File: config.mk
export PLATFORM = asap7
export DESIGN_NAME = morse_tx
export DESIGN_NICKNAME = d
export VERILOG_FILES = /design/src/rtl/morse_tx.sv
export SDC_FILE = /design/constraint.sdc
export NUM_CORES = 1
export LEC_CHECK = 0
export ABC_CLOCK_PERIOD_IN_PS = 340
export BUFFER_PORTS_ARGS = -buffer_cell BUFx2_ASAP7_75t_R
export CORE_ASPECT_RATIO = 1.1
export CORE_MARGIN = 2
export CORE_UTILIZATION = 45
export CORNER = TC
export CTS_BUF_LIST = BUFx2_ASAP7_75t_R BUFx4_ASAP7_75t_R BUFx8_ASAP7_75t_R
export CTS_CLUSTER_DIAMETER = 30
export DETAILED_ROUTE_END_ITERATION = 12
export PLACE_DENSITY = 0.66
export REMOVE_ABC_BUFFERS = 1
export SYNTH_ARGS = -nofsm -noshare
export SYNTH_HDL_FRONTEND = slang
export SYNTH_SLANG_ARGS = --single-unit
export TNS_END_PERCENT = 5
File: constraint.sdc
# times in ps, capacitances in fF
create_clock -name clk -period 340 [get_ports clk]
set_input_delay 51 -clock clk [delete_from_list [all_inputs] [get_ports clk]]
set_output_delay 51 -clock clk [all_outputs]
set_load 0.5 [all_outputs]
File: src/rtl/morse_tx.sv
// Morse letter keyer: sends up to four dot/dash symbols from a latched pattern,
// with unit-length intra-letter spaces and a three-unit letter gap.
module morse_tx #(
  parameter int UNIT_CYCLES = 12000000
) (
  input  logic       clk,
  input  logic       rst,
  input  logic       start,
  input  logic [3:0] code,
  input  logic [2:0] len,
  output logic       led,
  output logic       busy,
  output logic       done
);

  typedef enum logic [1:0] {IDLE, MARK, SPACE, LGAP} state_t;

  localparam logic [31:0] UNIT_M1 = 32'(longint'(UNIT_CYCLES) - 1);
  localparam logic [31:0] TRIPLE_M1 = 32'(3 * longint'(UNIT_CYCLES) - 1);

  state_t      state_q, state_d;
  logic [31:0] cnt_q, cnt_d;
  logic [3:0]  code_q, code_d;
  logic [2:0]  rem_q, rem_d;
  logic        led_q, led_d;

  function automatic logic [31:0] mark_load(input logic dash);
    return dash ? TRIPLE_M1 : UNIT_M1;
  endfunction

  function automatic logic [2:0] clamp_len(input logic [2:0] l);
    return (l > 3'd4) ? 3'd4 : l;
  endfunction

  // Counter loads (duration - 1) on state entry and counts down to 0.
  always_comb begin
    state_d = state_q;
    cnt_d   = (cnt_q == 32'd0) ? 32'd0 : cnt_q - 32'd1;
    code_d  = code_q;
    rem_d   = rem_q;
    case (state_q)
      IDLE: begin
        if (start && (len != 3'd0)) begin
          state_d = MARK;
          code_d  = code;
          rem_d   = clamp_len(len);
          cnt_d   = mark_load(code[3]);
        end
      end
      MARK: begin
        if (cnt_q == 32'd0) begin
          if (rem_q == 3'd1) begin
            state_d = LGAP;
            cnt_d   = TRIPLE_M1;
            rem_d   = 3'd0;
          end else begin
            state_d = SPACE;
            cnt_d   = UNIT_M1;
            rem_d   = rem_q - 3'd1;
            code_d  = {code_q[2:0], 1'b0};
          end
        end
      end
      SPACE: begin
        if (cnt_q == 32'd0) begin
          state_d = MARK;
          cnt_d   = mark_load(code_q[3]);
        end
      end
      LGAP: begin
        if (cnt_q == 32'd0) begin
          state_d = IDLE;
        end
      end
      default: state_d = IDLE;
    endcase
    led_d = (state_d == MARK);
  end

  always_ff @(posedge clk) begin
    if (rst) begin
      state_q <= IDLE;
      cnt_q   <= 32'd0;
      code_q  <= 4'd0;
      rem_q   <= 3'd0;
      led_q   <= 1'b0;
    end else begin
      state_q <= state_d;
      cnt_q   <= cnt_d;
      code_q  <= code_d;
      rem_q   <= rem_d;
      led_q   <= led_d;
    end
  end

  assign led  = led_q;
  assign busy = (state_q != IDLE);
  assign done = (state_q == LGAP) && (cnt_q == 32'd0);

endmodule

File: asap7_excerpts/config.mk
# From asap7/config.mk (excerpt)
# The design's config.mk overrides what is set with ?=.
export DONT_USE_CELLS          = *x1p*_ASAP7* *xp*_ASAP7*
export DONT_USE_CELLS          += SDF* ICG*
export PLACE_DENSITY ?= 0.60
export MIN_ROUTING_LAYER       ?= M2
export MIN_CLK_ROUTING_LAYER   ?= M4
export MAX_ROUTING_LAYER       ?= M7
File: asap7_excerpts/tech.lef
# From asap7/lef/asap7_tech_1x_201209.lef (excerpt)
LAYER M1
  TYPE ROUTING ;
  DIRECTION VERTICAL ;
  PITCH 0.036 ;
  WIDTH 0.018 ;
END M1
LAYER M2
  TYPE ROUTING ;
  DIRECTION HORIZONTAL ;
  WIDTH 0.018 ;
  PITCH 0.045 0.036 ;
END M2
LAYER M3
  TYPE ROUTING ;
  DIRECTION VERTICAL ;
  PITCH 0.036 ;
  WIDTH 0.018 ;
END M3
LAYER M4
  TYPE ROUTING ;
  DIRECTION HORIZONTAL ;
  PITCH 0.048 ;
  WIDTH 0.024 ;
END M4
LAYER M5
  TYPE ROUTING ;
  DIRECTION VERTICAL ;
  PITCH 0.048 ;
  WIDTH 0.024 ;
END M5
LAYER M6
  TYPE ROUTING ;
  DIRECTION HORIZONTAL ;
  PITCH 0.064 ;
  WIDTH 0.032 ;
END M6
LAYER M7
  TYPE ROUTING ;
  DIRECTION VERTICAL ;
  PITCH 0.064 ;
  WIDTH 0.032 ;
  TYPE ROUTING ;
  DIRECTION VERTICAL ;
END M7
# From asap7/lef/asap7sc7p5t_28_R_1x_220121a.lef (excerpt)
SITE asap7sc7p5t
  CLASS CORE ;
  SIZE 0.054 BY 0.270 ;
END asap7sc7p5t
File: asap7_excerpts/setRC.tcl
# From asap7/setRC.tcl (excerpt)
# Resistance in kohm and capacitance in fF, per um of wire. Final timing uses extracted values instead.
set_layer_rc -layer M2 -resistance 4.62311E-02 -capacitance 1.84542E-01
set_layer_rc -layer M3 -resistance 3.63251E-02 -capacitance 1.53955E-01
set_layer_rc -layer M4 -resistance 2.03083E-02 -capacitance 1.89434E-01
set_layer_rc -layer M5 -resistance 1.93005E-02 -capacitance 1.71593E-01
set_layer_rc -layer M6 -resistance 1.18619E-02 -capacitance 1.76146E-01
set_layer_rc -layer M7 -resistance 1.25311E-02 -capacitance 1.47030E-01
set_wire_rc -signal -resistance 3.23151E-02 -capacitance 1.73323E-01
set_wire_rc -clock -resistance 5.13971E-02 -capacitance 1.44549E-01
File: asap7_excerpts/cells.lib
/* Excerpt of the cell library that the flow read, with its values unchanged. It holds, for a
   selection of cell families, the type with the most instances after synthesis of run 1. It also
   covers part of the worst setup path after layout of run 1. Some of that path's arcs have their
   delay table, with only the index points near the path's slews and loads. All files have the units
   and conditions of the first. Other cells, attributes and tables are omitted. */
/* asap7/lib/NLDM/asap7sc7p5t_AO_RVT_TT_nldm_211120.lib.gz */
library (asap7sc7p5t_AO_RVT_TT_nldm_211120) {
  delay_model : table_lookup;
  capacitive_load_unit (1,ff);
  leakage_power_unit : "1pW";
  time_unit : "1ps";
  voltage_unit : "1V";
  input_threshold_pct_fall : 50;
  input_threshold_pct_rise : 50;
  nom_temperature : 25;
  nom_voltage : 0.7;
  output_threshold_pct_fall : 50;
  output_threshold_pct_rise : 50;
  slew_lower_threshold_pct_fall : 10;
  slew_lower_threshold_pct_rise : 10;
  slew_upper_threshold_pct_fall : 90;
  slew_upper_threshold_pct_rise : 90;
  operating_conditions (PVT_0P7V_25C) {
    process : 1;
    temperature : 25;
    voltage : 0.7;
  }
  cell (AOI21x1_ASAP7_75t_R) {
    area : 0.11664;
    leakage_power () {
      value : 126.959;
    }
    pin (Y) {
      direction : output;
      function : "(!A1 * !B) + (!A2 * !B)";
    }
    pin (A1) {
      direction : input;
      capacitance : 1.11252;
    }
    pin (A2) {
      direction : input;
      capacitance : 0.963289;
    }
    pin (B) {
      direction : input;
      capacitance : 1.13437;
    }
  }
}
/* asap7/lib/NLDM/asap7sc7p5t_INVBUF_RVT_TT_nldm_220122.lib.gz */
library (asap7sc7p5t_INVBUF_RVT_TT_nldm_211120) {
  lu_table_template (delay_template_7x7_x1) {
    variable_1 : input_net_transition;
    variable_2 : total_output_net_capacitance;
  }
  cell (BUFx3_ASAP7_75t_R) {
    area : 0.08748;
    pin (Y) {
      direction : output;
      function : "A";
      timing () {
        related_pin : "A";
        timing_sense : positive_unate;
        timing_type : combinational;
        cell_rise (delay_template_7x7_x1) {
          index_1 ("10, 20");
          index_2 ("1.44, 2.88");
          values ( \
            "17.108, 19.5031", \
            "20.3993, 22.7706" \
          );
        }
      }
    }
    pin (A) {
      direction : input;
      capacitance : 0.62959;
    }
  }
}
/* asap7/lib/NLDM/asap7sc7p5t_OA_RVT_TT_nldm_211120.lib.gz */
library (asap7sc7p5t_OA_RVT_TT_nldm_211120) {
  cell (OA21x2_ASAP7_75t_R) {
    area : 0.10206;
    leakage_power () {
      value : 177.822;
    }
    pin (Y) {
      direction : output;
      function : "(A1 * B) + (A2 * B)";
    }
    pin (A1) {
      direction : input;
      capacitance : 0.554684;
    }
    pin (A2) {
      direction : input;
      capacitance : 0.584891;
    }
    pin (B) {
      direction : input;
      capacitance : 0.572654;
    }
  }
}
/* asap7/lib/NLDM/asap7sc7p5t_SEQ_RVT_TT_nldm_220123.lib */
library (asap7sc7p5t_SEQ_RVT_TT_nldm_220123) {
  lu_table_template (delay_template_7x7) {
    variable_1 : input_net_transition;
    variable_2 : total_output_net_capacitance;
  }
  cell (DFFHQNx1_ASAP7_75t_R) {
    area : 0.2916;
    leakage_power () {
      value : 229.737;
    }
    pin (QN) {
      direction : output;
      function : "IQN";
      timing () {
        related_pin : "CLK";
        timing_sense : non_unate;
        timing_type : rising_edge;
        cell_rise (delay_template_7x7) {
          index_1 ("40, 80");
          index_2 ("0.72, 1.44, 2.88");
          values ( \
            "57.2704, 62.1524, 70.0953", \
            "64.7174, 69.5804, 77.5282" \
          );
        }
      }
    }
    pin (CLK) {
      direction : input;
      capacitance : 0.474736;
    }
    pin (D) {
      direction : input;
      capacitance : 0.558822;
    }
    ff (IQN,IQNN) {
      clocked_on : "CLK";
      next_state : "!D";
    }
  }
}
/* asap7/lib/NLDM/asap7sc7p5t_SIMPLE_RVT_TT_nldm_211120.lib.gz */
library (asap7sc7p5t_SIMPLE_RVT_TT_nldm_211120) {
  lu_table_template (delay_template_7x7_x1) {
    variable_1 : input_net_transition;
    variable_2 : total_output_net_capacitance;
  }
  cell (AND3x1_ASAP7_75t_R) {
    area : 0.08748;
    leakage_power () {
      value : 100.76;
    }
    pin (Y) {
      direction : output;
      function : "(A * B * C)";
      timing () {
        related_pin : "C";
        timing_sense : positive_unate;
        timing_type : combinational;
        cell_rise (delay_template_7x7_x1) {
          index_1 ("5, 10, 20");
          index_2 ("0.72, 1.44");
          values ( \
            "23.3016, 27.0503", \
            "24.2844, 28.0267", \
            "26.0358, 29.7683" \
          );
        }
      }
    }
    pin (A) {
      direction : input;
      capacitance : 0.589755;
    }
    pin (B) {
      direction : input;
      capacitance : 0.553015;
    }
    pin (C) {
      direction : input;
      capacitance : 0.55229;
    }
  }
  cell (AND4x2_ASAP7_75t_R) {
    area : 0.11664;
    pin (Y) {
      direction : output;
      function : "(A * B * C * D)";
      timing () {
        related_pin : "A";
        timing_sense : positive_unate;
        timing_type : combinational;
        cell_rise (delay_template_7x7_x1) {
          index_1 ("10, 20");
          index_2 ("1.44, 2.88");
          values ( \
            "33.7858, 38.5448", \
            "36.3414, 41.0881" \
          );
        }
      }
      timing () {
        related_pin : "C";
        timing_sense : positive_unate;
        timing_type : combinational;
        cell_rise (delay_template_7x7_x1) {
          index_1 ("20, 40, 80");
          index_2 ("1.44, 2.88, 5.76");
          values ( \
            "38.2882, 43.0265, 50.7215", \
            "41.8059, 46.535, 54.1687", \
            "47.6268, 52.4955, 60.3749" \
          );
        }
      }
    }
    pin (A) {
      direction : input;
      capacitance : 0.594102;
    }
    pin (B) {
      direction : input;
      capacitance : 0.551155;
    }
    pin (C) {
      direction : input;
      capacitance : 0.548683;
    }
    pin (D) {
      direction : input;
      capacitance : 0.565816;
    }
  }
  cell (AND5x1_ASAP7_75t_R) {
    area : 0.11664;
    pin (Y) {
      direction : output;
      function : "(A * B * C * D * E)";
      timing () {
        related_pin : "B";
        timing_sense : positive_unate;
        timing_type : combinational;
        cell_rise (delay_template_7x7_x1) {
          index_1 ("20, 40");
          index_2 ("5.76, 11.52, 23.04");
          values ( \
            "60.5569, 84.0896, 129.775", \
            "64.9931, 88.5397, 134.219" \
          );
        }
      }
    }
    pin (A) {
      direction : input;
      capacitance : 0.515454;
    }
    pin (B) {
      direction : input;
      capacitance : 0.467662;
    }
    pin (C) {
      direction : input;
      capacitance : 0.466734;
    }
    pin (D) {
      direction : input;
      capacitance : 0.468173;
    }
    pin (E) {
      direction : input;
      capacitance : 0.505024;
    }
  }
  cell (XNOR2x2_ASAP7_75t_R) {
    area : 0.16038;
    leakage_power () {
      value : 236.537;
    }
    pin (Y) {
      direction : output;
      function : "(A * B) + (!A * !B)";
    }
    pin (A) {
      direction : input;
      capacitance : 0.972655;
    }
    pin (B) {
      direction : input;
      capacitance : 0.940348;
    }
  }
}
The excerpt's cells in the synthesized netlist of run 1
Cells by type: DFFHQNx1 (number 42, area 12.247 µm²); AND3x1 (number 23, area 2.012 µm²); OA21x2 (number 18, area 1.837 µm²); XNOR2x2 (number 17, area 2.726 µm²); AOI21x1 (number 17, area 1.983 µm²); AND5x1 (number 7, area 0.816 µm²); BUFx3 (number 6, area 0.525 µm²); AND4x2 (number 5, area 0.583 µm²); other types (26) (number 122, area 13.384 µm²); all cells (number 257, area 36.115 µm²).

Cell delays on the worst setup path of the routed design of run 1
Extracted parasitics: loads include the wires, and delays are computed at the effective capacitance, not at the whole load.

Path kind: flip-flop to output port. Launch clock arrival: 55.1 ps.

Arc by arc: DFFHQNx1 (pins CLK -> QN, edges rise -> rise, input wire delay 0.0 ps, slew at the input 41.0 ps, fanout 2, load capacitance 1.67 fF, arc delay 63.5 ps); AND5x1 (pins B -> Y, edges rise -> rise, input wire delay 0.3 ps, slew at the input 27.0 ps, fanout 2, load capacitance 1.74 fF, arc delay 45.6 ps); AND4x2 (pins C -> Y, edges rise -> rise, input wire delay 0.3 ps, slew at the input 25.0 ps, fanout 2, load capacitance 1.31 fF, arc delay 38.7 ps); AND4x2 (pins A -> Y, edges rise -> rise, input wire delay 0.1 ps, slew at the input 16.2 ps, fanout 2, load capacitance 2.00 fF, arc delay 37.1 ps); AND3x1 (pins C -> Y, edges rise -> rise, input wire delay 0.3 ps, slew at the input 19.4 ps, fanout 1, load capacitance 0.75 fF, arc delay 26.1 ps); BUFx3 (pins A -> Y, edges rise -> rise, input wire delay 0.0 ps, slew at the input 13.9 ps, fanout 1, load capacitance 0.89 fF, arc delay 17.5 ps).

Arrival time: 284.7 ps. Required time: 289.0 ps. Setup slack: 4.3 ps.

==> run summary, run 1 <==
Final hold vios: 0
Worst-path clk slew: 41 ps
CTS tree: built
CTS hold repair buffers: 0
DRT antenna net count: 0
First-pass GRT wire length: 1.14 mm
Clock tree buffer depth: 2
Core area: 77.8 sq um
Die Y: 13.4 um
Most used cell, CP: AND4x2
Final cycle utilization of the critical path: 98.7%
Drt drc: 0
Die width: 12.5 um
Area after DPL: 39.0 sq um
Nets: 301
Starting Density: 46.4%
Worst Path Required: 289 ps
Final non-filler cell total: 360
Top FF cell, synth: DFFHQNx1
Final Cell Area: 40.7 sq um
H-tree depth: 2
DP HPWL: 496 um
Total number of vias: 2526
Static leakage: 37.3 nW
Multi-input logic area: 22.1 sq um
Root Buffer: BUFx2
Fill count: 408
Post-synthesis simple-gate area fraction: 26.3%
Setup TNS: 0 ps
Drt wl/cell: 1.91 um
Fmax: 2.98 GHz
Total Routed Length: 689 um
Top cell type's share of synthesized area: 33.9%
Placer Congestion: 0.571
Clock Latency Late Sink: 56 ps
Placed Cells incl. Taps: 339
Max_cap viols: 0
Slew HR: 73.6%
Worst Path Max Fanout: 2
Vias in the first global route: 2318
Arrival @ worst endpoint: 285 ps
Number of CTS-inserted buffers: 5
Gr ovfl total: 0
Total of warnings raised by yosys: 1
Final setup viols: 0
Adder-cell area share of the yosys netlist: 0%
Most instantiated cells after synthesis: DFFHQNx1, AND3x1, AND2x2
Synth top area cells: DFFHQNx1, XNOR2x2, AND3x1, AOI21x1, AND2x2
Ratio of cells with drive above 1 in the final layout: 46.6%
Total I/O pin count: 13
Worst-path cell chain: AND5x1 > AND4x2 > AND4x2 > AND3x1 > BUFx3
Worst Max-Slew Pin Slew: 84.4 ps
Final core utilization: 52.3%
Min Tclk post-route: 336 ps
Hold Crit Class: in -> reg
Largest net degree at the start of global routing: 18
Port Buf Inserts: 12
Mapped Area: 36.1 sq um
Maximum VDD drop: 0.00205 V
Most common cell in the synthesized netlist: DFFHQNx1
Sequential-to-total area share from yosys stat: 33.9%
Detailed Route Iter0 Violations: 167
Clk_skew: 5.68 ps
Mapped Cells: 257
Pwr per Cell Area: 9000 nW/um^2
Status: complete, no violations
Post-synthesis register bit count: 42
CP max stage delay: 64 ps
Die area: 168 sq um
Ant diodes: 0
Area Overhead vs Synth: 12.6%
Avg Cell Area, Syn: 0.141 sq um
RSZ-0062 raised after global routing: yes
Crit start category: flop
Final Max Slew Viols: 0
Largest family of logic cells by synthesized area: simple AND/OR/NAND/NOR gates
Total GRT Usage: 5.05%
CP max-delay cell: DFFHQNx1
Post-synth top area cell: DFFHQNx1
Crit Path Class: reg -> out
Synth async-reset ratio: 0%
Hold Slack: 29.3 ps
Number of library cell types mapped by synthesis: 34
CP Capture Type: output pin
Clk sink count: 42
Drt via density: 7.02
Compound-Gate Fraction of Synth Area: 24.9%
Initial DRT Pass Iterations: 3
Storage cell area: 12.2 sq um
Xor/xnor share of the synthesized area: 9.85%
Rows: 34
-- state kept, by name, summed over array words and instances, names as in the netlist --
signal / count
code_q: 4
cnt_q: 32
led: 1
state_q: 2
rem_q: 3
-- metal layers --
metal  track usage (%)  routed length [um]  vias up
M1                   -                   -     1008
M2                11.1                 277     1399
M3                10.5                 351      108
M4                1.69                  51       11
M5                1.01                   9        0
M6                   0                   0        0
M7                   0                   0        -
-- worst paths after layout --
path	start	end	slack, ps	cells after the start
min	code[0]	code_q[0]$_SDFFE_PP0P_	29	4
min reg2reg	code_q[2]$_SDFFE_PP0P_	code_q[2]$_SDFFE_PP0P_	58	1
max reg2reg	cnt_q[9]$_SDFF_PP0_	code_q[1]$_SDFFE_PP0P_	35	7
max	cnt_q[9]$_SDFF_PP0_	done	4	5
-- where the power goes --
| group | switching (W) | total (W) | internal [W] | leakage, nW |
|---|---|---|---|---|
| Clock | 0.0000494 | 0.0000672 | 0.0000178 | 0.520 |
| Sequential | 0.0000111 | 0.000174 | 0.000163 | 9.40 |
| Combinational | 0.0000600 | 0.000125 | 0.0000648 | 27.4 |
-- cells by family after synthesis --
group	count (synthesis)
buffers and inverters	24
and+or+nand+nor	91
AOI/OAI and AO/OA	78
DFF	42
xor gates and xnor gates	22
-- layout by cell type, fill, tap and decap left out --
cell type / count
OR3x1: 4
AO22x2: 1
NAND3x2: 1
AOI211x1: 4
AO32x1: 2
AND4x2: 5
AO21x1: 12
XNOR2x2: 17
AND3x2: 1
INVx2: 2
AND3x1: 22
XNOR2x1: 2
AO221x1: 1
OAI21x1: 7
AND4x1: 9
DFFHQNx1: 42
AND3x4: 1
BUFx3: 29
OA21x2: 18
AND5x2: 2
INVx1: 11
AND2x2: 22
XOR2x2: 3
NAND3x1: 3
AND2x6: 1
NOR2x1: 4
BUFx2: 16
AND5x1: 7
AOI21x1: 17
AO22x1: 1
NAND2x1: 7
OR4x1: 1
INVx3: 1
OR2x2: 1
OA211x2: 10
AO221x2: 5
-- worst max-delay path: cells and delay by family, from the launching register on --
family / cells / cell delay [ps]
and+or+nand+nor: 4 / 148
DFF: 1 / 64
buffers and inverters: 1 / 17
-- repair_timing --
| action | 4_1_cts | 5_1_grt |
|---|---|---|
| resized for setup | 0 | 2 |
| endpoints found under the setup margin | 1 | 1 |
| pin swaps | 1 | 4 |
| setup buffers | 11 | 2 |
-- cell type report --
type,instances,share of cell area (%)
inverter,11,1.18
sequential,42,30.1
clock inverter,3,0.466
tap,68,4.87
timing repair buffer,40,8.21
multi-input combinational,191,54.3
clock buffer,5,0.896
-- through the flow --
step | total power, W | setup slack (ps)
final | 0.000366 | 4.26
after global routing | 0.000378 | -6.70
after detailed placement | 0.000299 | 32.0
after floorplan | 0.000276 | -23.0
after global placement | 0.000299 | 35.4
after CTS | 0.000366 | 0.324
Note: power is estimated with default switching activity, not from simulation.
==> inputs of run 2 (changes only) <==
SETUP_SLACK_MARGIN = 10.0   (was default)
==> run summary, run 2 (synthesized netlist as in run 1, its figures left out) <==
Most common cell after layout, fill and taps aside: DFFHQNx1
Core area: 77.8 sq um (unchanged)
Final non-filler cell total: 361 (+0.28%)
Comb power frac: 34.1% (about the same)
Worst Path Max Fanout: 5 (+3)
CP max-delay cell: DFFHQNx1
Total GRT Usage: 5.06% (+0.012 points)
Die area: 168 sq um (unchanged)
Total Routed Length: 689 um (unchanged)
Final Max Slew Viols: 0 (unchanged)
Detailed Route Iter0 Violations: 153 (-8.4%)
Clk sink count: 42 (unchanged)
Largest regs: cnt_q (32), code_q (4), rem_q (3)
Ant diodes: 0 (unchanged)
Crit-path leading delay family: simple AND/OR/NAND/NOR gates
Reg power frac: 47.6% (about the same)
Drt wl/cell: 1.91 um (-0.28%)
Status: complete, no violations
Worst-path cell chain: AND3x2 > AND4x2 > AND4x2 > AND3x1 > BUFx3
CP max stage delay: 71 ps (+8 ps)
Hold Crit Class: in -> reg
Final cycle utilization of the critical path: 98.3% (-0.49 points)
Worst-path clk slew: 40 ps (about the same)
Crit Path Class: reg -> out
Die Y: 13.4 um (unchanged)
Die width: 12.5 um (unchanged)
Fmax: 2.99 GHz (+0.50%)
Final hold vios: 0 (unchanged)
M2 WL: 275 um (-0.72%)
Reg2Reg Depth: 8 (+1)
Pwr per Cell Area: 8980 nW/um^2 (-0.28%)
Placed Cells incl. Taps: 339 (unchanged)
Largest net degree at the start of global routing: 18 (unchanged)
Hold Crit Depth: 4 (unchanged)
Drt drc: 0 (unchanged)
Nets: 302 (+0.33%)
Min Tclk post-route: 334 ps (-1.68 ps)
DP HPWL: 496 um (unchanged)
Root Buffer: BUFx2
Total number of vias: 2535 (+0.36%)
Initial DRT Pass Iterations: 4 (+1)
Biggest register: cnt_q
Gr ovfl total: 0 (unchanged)
Most used cell, CP: AND4x2
Switching fraction of total power: 32.9% (-0.057 points)
Max reg flops: 32 (unchanged)
FF-to-FF setup slack: 22 ps (-13 ps)
Critical Path Stages: 5 (unchanged)
Wire length on M4: 57 um (+12%)
Clk pwr share: 18.3% (about the same)
First-pass GRT wire length: 1.14 mm (+0.18%)
CTS tree: built
Total I/O pin count: 13 (unchanged)
Ratio of cells with drive above 1 in the final layout: 46.8% (+0.18 points)
Vias in the first global route: 2317 (-0.043%)
Commonest non-fill, non-tap cells in the layout: DFFHQNx1, BUFx3, AND2x2, AND3x1, OA21x2
Port Buf Inserts: 12 (unchanged)
CTS hold repair buffers: 0 (unchanged)
Routed wl M3: 346 um (-1.4%)
NetSw: 0.000120 W (-0.24%)
Max_cap viols: 0 (unchanged)
Worst Path Required: 289 ps (about the same)
Rows: 34 (unchanged)
Placer Congestion: 0.571 (unchanged)
Drt via density: 7.02 (about the same)
Clk_skew: 5.25 ps (-0.431 ps)
Starting Density: 46.4% (unchanged)
Clock Latency Late Sink: 55 ps (about the same)
Number of CTS-inserted buffers: 5 (unchanged)
Setup TNS: 0 ps (unchanged)
Crit start category: flop
RSZ-0062 raised after global routing: yes
Clock tree buffer depth: 2 (unchanged)
Hold Slack: 29.2 ps (-0.0751 ps)
Final setup viols: 0 (unchanged)
CP Capture Type: output pin
DRT antenna net count: 0 (unchanged)
H-tree depth: 2 (unchanged)
Worst Max-Slew Pin Slew: 84.5 ps (+0.0834 ps)
Maximum VDD drop: 0.00205 V (about the same)
Slew HR: 73.6% (about the same)
Static leakage: 37.5 nW (+0.53%)
Area Overhead vs Synth: 12.9%
Pwr Total: 0.000366 W (about the same)
Cell Int Power: 0.000246 W (about the same)
CP bufs+invs: 1 (unchanged)
Arrival @ worst endpoint: 283 ps (-2 ps)
## run 2: power groups by stage
stage	registers (W)	logic (W)	clock network (W)
after floorplan	0.000183	0.0000932	0
after global routing	0.000175	0.000131	0.0000727
after detailed placement	0.000182	0.000117	0
after global placement	0.000182	0.000117	0
after CTS	0.000174	0.000125	0.0000679
final	0.000174	0.000125	0.0000670
## run 2: per-layer routing
metal	track usage [%]	vias to the layer above	part of all wire, %
M3	10.5	119	50
M5	1.01	0	1.3
M6	0	0	0
M1	-	1010	-
M2	11.2	1395	40
M7	0	-	0
M4	1.69	11	8.3
## run 2: final timing paths
check / start / end
worst min register to register: code_q[2]$_SDFFE_PP0P_ / code_q[2]$_SDFFE_PP0P_
worst min-delay path: code[0] / code_q[0]$_SDFFE_PP0P_
worst max-delay path: cnt_q[21]$_SDFF_PP0_ / done
worst max register to register: cnt_q[21]$_SDFF_PP0_ / code_q[1]$_SDFFE_PP0P_
## run 2: area by class of cell
cell class	instances	area [sq um]
clock buffers	5	0.365
clock inverters	3	0.190
fillers	409	37.1
inverters	11	0.481
multi-input cells	191	22.1
flip-flops and latches	42	12.2
well taps	68	1.98
repair buffers	41	3.43
## run 2: through the flow
stage / utilization [%] / worst slack (ps) / area (sq um)
6_report: 52.4 / 5.93 / 40.8
5_1_grt: 52.4 / -6.35 / 40.8
4_1_cts: 52.2 / 3.74 / 40.7
3_5_place_dp: 50.1 / 32.0 / 39.0
3_3_place_gp: 50.1 / 35.4 / 39.0
2_1_floorplan: - / -23.0 / 34.8
## run 2: timing repair
| action | in CTS | in global routing |
|---|---|---|
| setup endpoints to repair | 1 | 1 |
| pin swaps | 4 | 3 |
| setup buffers | 13 | 1 |
| gates resized for setup | 1 | 1 |
## run 2: worst min-delay path: stages
cell and delay [ps]:
BUFx2 15, NAND2x1 10, OA21x2 19, AOI21x1 8
